[src/rtl/pipe_pkg.sv]
// Shared definitions for the RV32 pipeline-stage registers: default field
// widths, the bubble opcode and the immediate-select code type.
package pipe_pkg;

   localparam int unsigned DATA_W_DEF    = 32;
   localparam int unsigned RD_W_DEF      = 5;
   localparam int unsigned OPC_W_DEF     = 5;
   localparam int unsigned IMM_SEL_W_DEF = 3;

   // Opcode presented by a bubble (reset or flush).
   localparam logic [OPC_W_DEF-1:0] NOP_OPC = '0;

   typedef logic [IMM_SEL_W_DEF-1:0] imm_sel_t;

endpackage

[src/rtl/pipe_sat_cnt.sv]
// 32-bit saturating event counter, cleared only by reset.
// Ports:
//   clk    rising-edge clock
//   rst    synchronous active-high reset, clears the count
//   inc_i  count one event on this edge
//   cnt_o  current count, sticks at all-ones
module pipe_sat_cnt (
   input  logic        clk,
   input  logic        rst,
   input  logic        inc_i,
   output logic [31:0] cnt_o
);

   localparam int unsigned CNT_W = 32;

   logic [CNT_W-1:0] cnt;

   // Increment unless already at the ceiling.
   always_ff @(posedge clk) begin
      if (rst) begin
         cnt <= '0;
      end else if (inc_i && (cnt != '1)) begin
         cnt <= cnt + CNT_W'(1);
      end
   end

   assign cnt_o = cnt;

endmodule

[src/rtl/pipe_stage.sv]
// Generic RV32 pipeline-stage register with stall (hold), flush (bubble),
// x0 write suppression and hazard-match outputs for decode-stage sources.
// Update priority per edge: rst > flush_i > stall_i > load.
// Optional macro PIPE_STAGE_PERF_CNT_EN adds saturating stall/bubble counters.
// Ports:
//   clk, rst            clock and synchronous active-high reset
//   stall_i, flush_i    hold stage / replace stage with bubble
//   valid_i .. opcode_i upstream instruction fields
//   rs1_i, rs2_i        decode-stage sources for hazard compare
//   valid_o .. opcode_o registered stage contents
//   hit_rs1_o/hit_rs2_o stage will write the given source (from held state)
//   stall_cnt_o, bubble_cnt_o  (macro only) performance counters
module pipe_stage
   import pipe_pkg::*;
#(
   parameter int unsigned DATA_W    = DATA_W_DEF,
   parameter int unsigned RD_W      = RD_W_DEF,
   parameter int unsigned OPC_W     = OPC_W_DEF,
   parameter int unsigned IMM_SEL_W = IMM_SEL_W_DEF
) (
   input  logic                 clk,
   input  logic                 rst,
   input  logic                 stall_i,
   input  logic                 flush_i,
   input  logic                 valid_i,
   input  logic [RD_W-1:0]      rd_i,
   input  logic                 rd_wren_i,
   input  logic [DATA_W-1:0]    data_i,
   input  logic [IMM_SEL_W-1:0] imm_select_i,
   input  logic [OPC_W-1:0]     opcode_i,
   input  logic [RD_W-1:0]      rs1_i,
   input  logic [RD_W-1:0]      rs2_i,
   output logic                 valid_o,
   output logic [RD_W-1:0]      rd_o,
   output logic                 rd_wren_o,
   output logic [DATA_W-1:0]    data_o,
   output logic [IMM_SEL_W-1:0] imm_select_o,
   output logic [OPC_W-1:0]     opcode_o,
   output logic                 hit_rs1_o,
   output logic                 hit_rs2_o
`ifdef PIPE_STAGE_PERF_CNT_EN
   ,
   output logic [31:0]          stall_cnt_o,
   output logic [31:0]          bubble_cnt_o
`endif
);

   // Stage registers: reset and flush both produce a pure bubble.
   always_ff @(posedge clk) begin
      if (rst || flush_i) begin
         valid_o      <= 1'b0;
         rd_o         <= '0;
         rd_wren_o    <= 1'b0;
         data_o       <= '0;
         imm_select_o <= '0;
         opcode_o     <= OPC_W'(NOP_OPC);
      end else if (!stall_i) begin
         valid_o      <= valid_i;
         rd_o         <= rd_i;
         // Writes to x0 and writes from invalid slots never reach the file.
         rd_wren_o    <= rd_wren_i & valid_i & (rd_i != RD_W'(0));
         data_o       <= data_i;
         imm_select_o <= imm_select_i;
         opcode_o     <= opcode_i;
      end
   end

   // Hazard match from held state; x0 is never a hazard.
   assign hit_rs1_o = valid_o & rd_wren_o & (rs1_i != RD_W'(0)) & (rd_o == rs1_i);
   assign hit_rs2_o = valid_o & rd_wren_o & (rs2_i != RD_W'(0)) & (rd_o == rs2_i);

`ifdef PIPE_STAGE_PERF_CNT_EN
   logic stall_inc;
   logic bubble_inc;

   // Bubble events: a flush, or a load of an invalid slot.
   assign stall_inc  = stall_i & ~flush_i;
   assign bubble_inc = flush_i | (~stall_i & ~valid_i);

   pipe_sat_cnt u_stall_cnt (
      .clk   (clk),
      .rst   (rst),
      .inc_i (stall_inc),
      .cnt_o (stall_cnt_o)
   );

   pipe_sat_cnt u_bubble_cnt (
      .clk   (clk),
      .rst   (rst),
      .inc_i (bubble_inc),
      .cnt_o (bubble_cnt_o)
   );
`endif

endmodule

[config.mk]
export PLATFORM = ihp-sg13g2
export DESIGN_NAME = pipe_stage
export DESIGN_NICKNAME = d
export VERILOG_FILES = /design/src/rtl/pipe_pkg.sv /design/src/rtl/pipe_sat_cnt.sv /design/src/rtl/pipe_stage.sv
export SDC_FILE = /design/constraint.sdc
export NUM_CORES = 1
export LEC_CHECK = 0
export BUFFER_PORTS_ARGS = -buffer_cell sg13g2_buf_2
export CORE_MARGIN = 25
export CORE_UTILIZATION = 31
export DETAILED_ROUTE_END_ITERATION = 6
export PLACE_DENSITY = 0.6
export REMOVE_ABC_BUFFERS = 1
export SLEW_MARGIN = 20
export SYNTH_ARGS = -nofsm -noshare
export SYNTH_HDL_FRONTEND = slang
export SYNTH_SLANG_ARGS = --single-unit
[constraint.sdc]
create_clock -name clk -period 0.8 [get_ports clk]
set_clock_uncertainty 0.15 [all_clocks]
set_input_delay 0.12 -clock clk [delete_from_list [all_inputs] [get_ports clk]]
set_output_delay 0.12 -clock clk [all_outputs]
set_load 0.005 [all_outputs]
Word-level counts from Yosys, hierarchy flattened
Index checks and enable logic that the tools add are counted.

operators by class
  add/sub/neg operators = 0
  $mul = 0
  divide/modulo/power cells = 0
  magnitude comparators = 0
  eq/ne operators = 2
  shift operators = 0
  mux-type cells = 0
  bitwise gates (word level) = 7
  reduce and logical (&&, ||, !) cells = 4

operators by type and width
  kind                 number
  5-bit nonzero test   3
  5-bit equality test  2
  1-bit bitwise AND    7
  1-bit logical OR     1

storage, ports and cells
  register bits = 47
  latch bits = 0
  RAM bits = 0
  ROM bits = 0
  bits of input ports = 61
  output and inout port bits = 49
  word-level logic and storage cells = 19
  memories kept = 0

Logic depth before layout (Yosys ltp)
Gate-level depths: netlist (run 1).

  depth after elaboration = 3
  depth in mapped cells = 4
  depth with buffers taken out = 3

Least setup slack after synthesis (run 1)
No wires, ideal clock.

  path kind = register to output
  from = register rd_o[0]
  to = output port hit_rs2_o
  arrival = 544 ps
  required time = 530 ps
  path slack = -14 ps
  stages on the path, launching flop included = 4
  buffers on the path = 0
  cell sequence = dfrbpq_1 > or4_1 > a21oi_1 > nor4_1

on the way
  word-level cells in the longest chain between the ends = 2

RTL lines
  item                    line              RTL
  from (decl)             pipe_stage.sv:34  output logic [RD_W-1:0] rd_o,
  from (signal assigned)  pipe_stage.sv:59  rd_o <= rd_i;
  5-bit equality test     pipe_stage.sv:70  assign hit_rs2_o = valid_o & rd_wren_o & (rs2_i != RD_W'(0)) & (rd_o == rs2_i);
  1-bit bitwise AND       pipe_stage.sv:70
  to (decl)               pipe_stage.sv:40  output logic hit_rs2_o

Every way passes these cells.

Worst setup path in the final report (run 1)
  from = register rd_o[0]
  to = output port hit_rs1_o

on the way
  word-level cells in the longest chain between the ends = 2

RTL lines
  item                 line              RTL
  5-bit equality test  pipe_stage.sv:69  assign hit_rs1_o = valid_o & rd_wren_o & (rs1_i != RD_W'(0)) & (rd_o == rs1_i);
  1-bit bitwise AND    pipe_stage.sv:69
  to (decl)            pipe_stage.sv:39  output logic hit_rs1_o,

Every way passes these cells.

==> qor.yml, run 1 <==
outcome:
  status: "finished, violations left"
  violations: "hold timing, setup timing"
drt:
  drt-vias-per-instance: 4.54
  drcViolationCount: 0
  ant_nets: 0
  wl_um: 10900
  wire_per_inst_um: 22.0
  drtIter0Drc: 68
  detail_route.first_pass.iterations: 4
  vias: 2241
floorplan:
  num_tap_cells: 0
  coreArea_um2: 13000
  ios: 110
  dieArea_um2: 27400
  die_h_um: 166
  rows: 30
  fp.dieW_um: 166
  start_util: 0.319
cells_and_area:
  stdcell_area_um2: 7250
  fill_cells: 728
  fin_nets: 556
  multi_input_area_um2: 1680
  final_cells: 494
  areaGrowthSynthToFinish_pct: 75.0
  antenna_cells: 0
  fin_util: 0.557
  layout-drive-gt1-share: 0.427
  regArea_um2: 2340
yosys:
  ys_seq_elements: 47
  ys_types: 21
  synth.avg_cell_area_um2: 18.1
  yosysTopAreaCell: "dfrbpq_1"
  ys_seq_area_frac: 0.556
  yosysWarnings: 1
  synth.most_common_cell: "nand2_1"
  synth_commonest_cells: "nand2_1, dfrbpq_1, nand2b_1"
  synth_area_leaders: "dfrbpq_1, a21oi_2, nand2b_1, nand2_1, a21oi_1"
  synth_top_area_frac: 0.556
  synth_cells: 229
  synthFlopType: "dfrbpq_1"
  syn-cell-area_um2: 4140
pwr:
  p_int_mw: 4.14
  power.density_nw_per_um2: 679
  swShare: 0.160
  switchingPower_mw: 0.787
  p_leak_nw: 420
  finalPower_mw: 4.92
  ir_drop_mv: 15.3
  p_seq_frac: 0.668
  p_clk_frac: 0.188
  combPwrFrac: 0.143
sta:
  tightest_slew_ns: 0.161
  relSlewSlack: 0.936
  finalSetupViolCount: 9
  layout_setup_ws_ns: -0.357
  post-route-period-util: 1.45
  rsz0062_at_grt: "yes"
  finalCriticalPeriod_ns: 1.16
  hold_ws_ns: -0.0125
  hold_violations: 1
  fanout_violations: 0
  maxSlewViolCount: 0
  fmax_mhz: 865
worst_setup_path:
  crit_path_max_fanout: 4
  cp.arrival_ns: 0.89
  worstPathRequired_ns: 0.53
  end_kind: "output pin"
  worst-setup-path-type: "flip-flop to output pin"
  start_kind: "flip-flop"
clock_tree:
  ctsRootBufferMaster: "buf_4"
  clkSinkCount: 47
  cts_tree: "built"
  clockBufferDepth: 2
  numCtsBuffers: 9
  cts_max_level: 3
  clk_pin_slew_worst_paths_ns: 0.05
  insertion_delay_ns: 0.22
placed_design:
  io_buffer_count: 109
  place_inst: 410
  dpl_cell_area_um2: 5930
  dp_hpwl_um: 8390
  gp_congestion: 0.568
  dpl_worst_slack_ns: -0.201
worst_hold_path:
  hold_path_class: "input pin to flip-flop"
grt:
  metal4_usage: 0
  grtUsageTotal: 0.0533
  grt_pass1_wl_um: 16300
  grt_pass1_vias: 2348
  grt_max_degree: 9
  antenna_found_initial: 0
  use_metal3: 0.0869
  metal2_usage: 0.131
  busiest_layer: "Metal2"
  grt_overflow_total: 0
run:
  drv_cap: 0
==> layout by cell type (no fill, tap or decap), drive strengths merged, types with 3 or more instances in the layout <==
master,netlist,layout
a21oi,49,49
buf,15,187
dfrbpq,47,47
dlygate4sd3,0,46
nand2,48,48
nand2b,46,46
nor4,3,3
tiehi,1,47
xnor2,6,6
==> critical path: stages (launching register included) <==
cell	delay, ns
dfrbpq_2	0.22
xnor2_1	0.10
nand3_1	0.11
nor4_2	0.12
buf_2	0.12
==> metal layers <==
metal	wire, um	share of wire	up-vias
Metal5	0	0	-
Metal4	22	0.0020	0
Metal3	4840	0.44	8
Metal2	6010	0.55	965
Metal1	-	-	1268
==> state kept, by name, summed over array words and instances (netlist names) <==
register and flops:
imm_select_o 3, valid_o 1, opcode_o 5, data_o 32, rd_wren_o 1, rd_o 5
==> worst paths after layout <==
check,from,endpoint,slack (ns),cells past startpoint
setup / recovery,rd_o[0],hit_rs1_o,-0.36,4
hold / removal,rd_wren_i,rd_wren_o,-0.01,4
setup reg to reg,valid_o,valid_o,0.01,5
hold reg to reg,opcode_o[4],opcode_o[4],0.14,2
==> through the flow <==
step                      setup TNS, ns  hold slack (ns)
final                             -1.09          -0.0125
after global routing              -2.19         -0.00970
after CTS                         -1.23          -0.0219
after detailed placement          -3.18            0.134
after global placement            -2.10            0.131
after floorplan                  -18.53           0.0758
==> area by class of cell <==
class	instances	area share
timing repair buffer	224	0.378
sequential	47	0.323
multi-input combinational	165	0.232
tie	47	0.0470
clock buffer	9	0.0180
clock inverter	1	0.000751
inverter	1	0.000751
==> cell families (layout without fill, tap and decap cells) <==
group | after synthesis | count (layout) | share of synthesized area
AND/OR/NAND/NOR | 107 | 107 | 0.217
AO/OA/AOI/OAI | 50 | 50 | 0.150
flip-flops | 47 | 47 | 0.556
buffers and inverters | 16 | 235 | 0.0477
XOR/XNOR | 8 | 8 | 0.0280
other | 1 | 47 | 0.00175
==> power by group through the flow <==
stage               Clock, mW  Combinational [mW]  Sequential [mW]
floorplan                   0               0.174             3.32
global placement            0               0.514             3.32
detailed placement          0               0.520             3.32
CTS                     0.977               0.674             3.28
global route             1.06               0.768             3.29
finish                  0.926               0.706             3.29
==> repair_timing <==
action | CTS | global route
pin swaps | 3 | 3
setup buffers | 6 | 23
hold endpoints to repair | 47 | 2
hold buffers | 46 | 1
gates cloned | 0 | 0
setup endpoints to repair | 11 | 51
resized for setup | 17 | 31
No activity file was read; power rests on OpenSTA's default activity.
==> run 2: changes to the inputs <==
- MAX_ROUTING_LAYER: unset -> Metal4
==> run 2 against run 1 <==
Net effect:
- the run still ends with hold timing, setup timing unresolved
- count of clock-buffer cells in the layout stayed put
- flip-flop and latch count stayed put
- cell count stayed put
- non-clock buffer count stayed put
- critical path type unchanged
- critical endpoint unchanged
- largest cell class unchanged
- largest power group unchanged
==> qor.yml, run 2 (synthesis results as in run 1) <==
outcome:
  status: "finished, violations left"
  violations: "hold timing, setup timing"
worst_setup_path:
  worst-setup-path-type: "flip-flop to output pin"
  crit_buf_inv: 1
  cp.arrival_ns: 0.88
  cp_top_family: "flip-flops"
  slowest_delay_ns: 0.22
  end_kind: "output pin"
  crit_path_max_fanout: 4
  cp_slowest_cell: "dfrbpq_2"
  worstPathRequired_ns: 0.53
  start_kind: "flip-flop"
  path_cells: "xnor2_1, nand3_1, nor4_2, buf_2"
cells_and_area:
  largest_reg_flops: 32
  layout-drive-gt1-share: 0.427
  layout_common_cells: "buf_2, nand2_1, tiehi"
  antenna_cells: 0
  final_common_cell: "buf_2"
  fin_util: 0.557
  reg_top3: "data_o x32, opcode_o x5, rd_o x5"
  stdcell_area_um2: 7250
  areaGrowthSynthToFinish_pct: 75.0
  final_cells: 494
  largest_register: "data_o"
  fin_nets: 556
floorplan:
  die_h_um: 166
  ios: 110
  rows: 30
  coreArea_um2: 13000
  num_tap_cells: 0
  fp.dieW_um: 166
  dieArea_um2: 27400
  start_util: 0.319
sta:
  finalSetupViolCount: 9
  rsz0062_at_grt: "yes"
  post-route-period-util: 1.44
  hold_ws_ns: -0.0103
  maxSlewViolCount: 0
  tightest_slew_ns: 0.161
  tns_ns: -1.08
  relSlewSlack: 0.936
  fmax_mhz: 867
  fanout_violations: 0
  layout_setup_ws_ns: -0.353
  hold_violations: 1
  finalCriticalPeriod_ns: 1.15
placed_design:
  dpl_cell_area_um2: 5930
  place_inst: 410
  dp_hpwl_um: 8390
  dpl_worst_slack_ns: -0.201
  io_buffer_count: 109
  gp_congestion: 0.709
drt:
  ant_nets: 0
  drtIter0Drc: 54
  wire_per_inst_um: 22.1
  drt-vias-per-instance: 4.52
  drcViolationCount: 0
  vias: 2234
  wl_um: 10900
  detail_route.first_pass.iterations: 4
clock_tree:
  cts_tree: "built"
  clk_pin_slew_worst_paths_ns: 0.05
  insertion_delay_ns: 0.22
  clockBufferDepth: 2
  numCtsBuffers: 9
  cts_max_level: 3
  ctsRootBufferMaster: "buf_4"
  clkSinkCount: 47
pwr:
  p_leak_nw: 420
  finalPower_mw: 4.92
  ir_drop_mv: 15.3
  power.density_nw_per_um2: 679
grt:
  antenna_found_initial: 0
  grt_pass1_wl_um: 16300
  grtUsageTotal: 0.0738
  grt_pass1_vias: 2373
  grt_max_degree: 9
  grt_overflow_total: 0
worst_hold_path:
  hold_path_class: "input pin to flip-flop"
run:
  drv_cap: 0
-- run 2: cell type report --
class | count | area, um^2
repair buffers | 224 | 2740
clock buffers | 9 | 131
fillers | 728 | 5760
multi-input cells | 165 | 1680
tie cells | 47 | 341
flip-flops and latches | 47 | 2340
inverters | 1 | 5.44
clock inverters | 1 | 5.44
-- run 2: repair_timing --
| action | CTS | global route |
|---|---|---|
| hold endpoints to repair | 47 | 2 |
| endpoints found under the setup margin | 11 | 51 |
| gates resized for setup | 17 | 31 |
| hold buffers | 46 | 1 |
| pin swaps | 3 | 3 |
| setup buffers | 6 | 23 |
| cloned | 0 | 0 |
-- run 2: routing by layer --
metal	routed length, um	track usage
Metal2	6040	0.130
Metal3	4830	0.0870
Metal4	34	0
Metal5	0	-
-- run 2: worst min-delay path, cell delays in order --
cell,delay (ns)
buf_2,0.06
nand3b_1,0.04
a21o_1,0.07
a21oi_2,0.05
-- run 2: path summary, 6_finish.rpt --
kind / from / endpoint / slack [ns] / cells after the start
hold reg to reg: opcode_o[4] / opcode_o[4] / 0.14 / 2
setup / recovery: rd_o[0] / hit_rs1_o / -0.35 / 4
hold / removal: rd_wren_i / rd_wren_o / -0.01 / 4
setup reg to reg: valid_o / valid_o / 0.01 / 5
-- run 2: power by group --
part | total [mW] | internal, mW | switching, mW
Combinational | 0.707 | 0.452 | 0.254
Sequential | 3.29 | 3.27 | 0.0244
Clock | 0.927 | 0.418 | 0.509
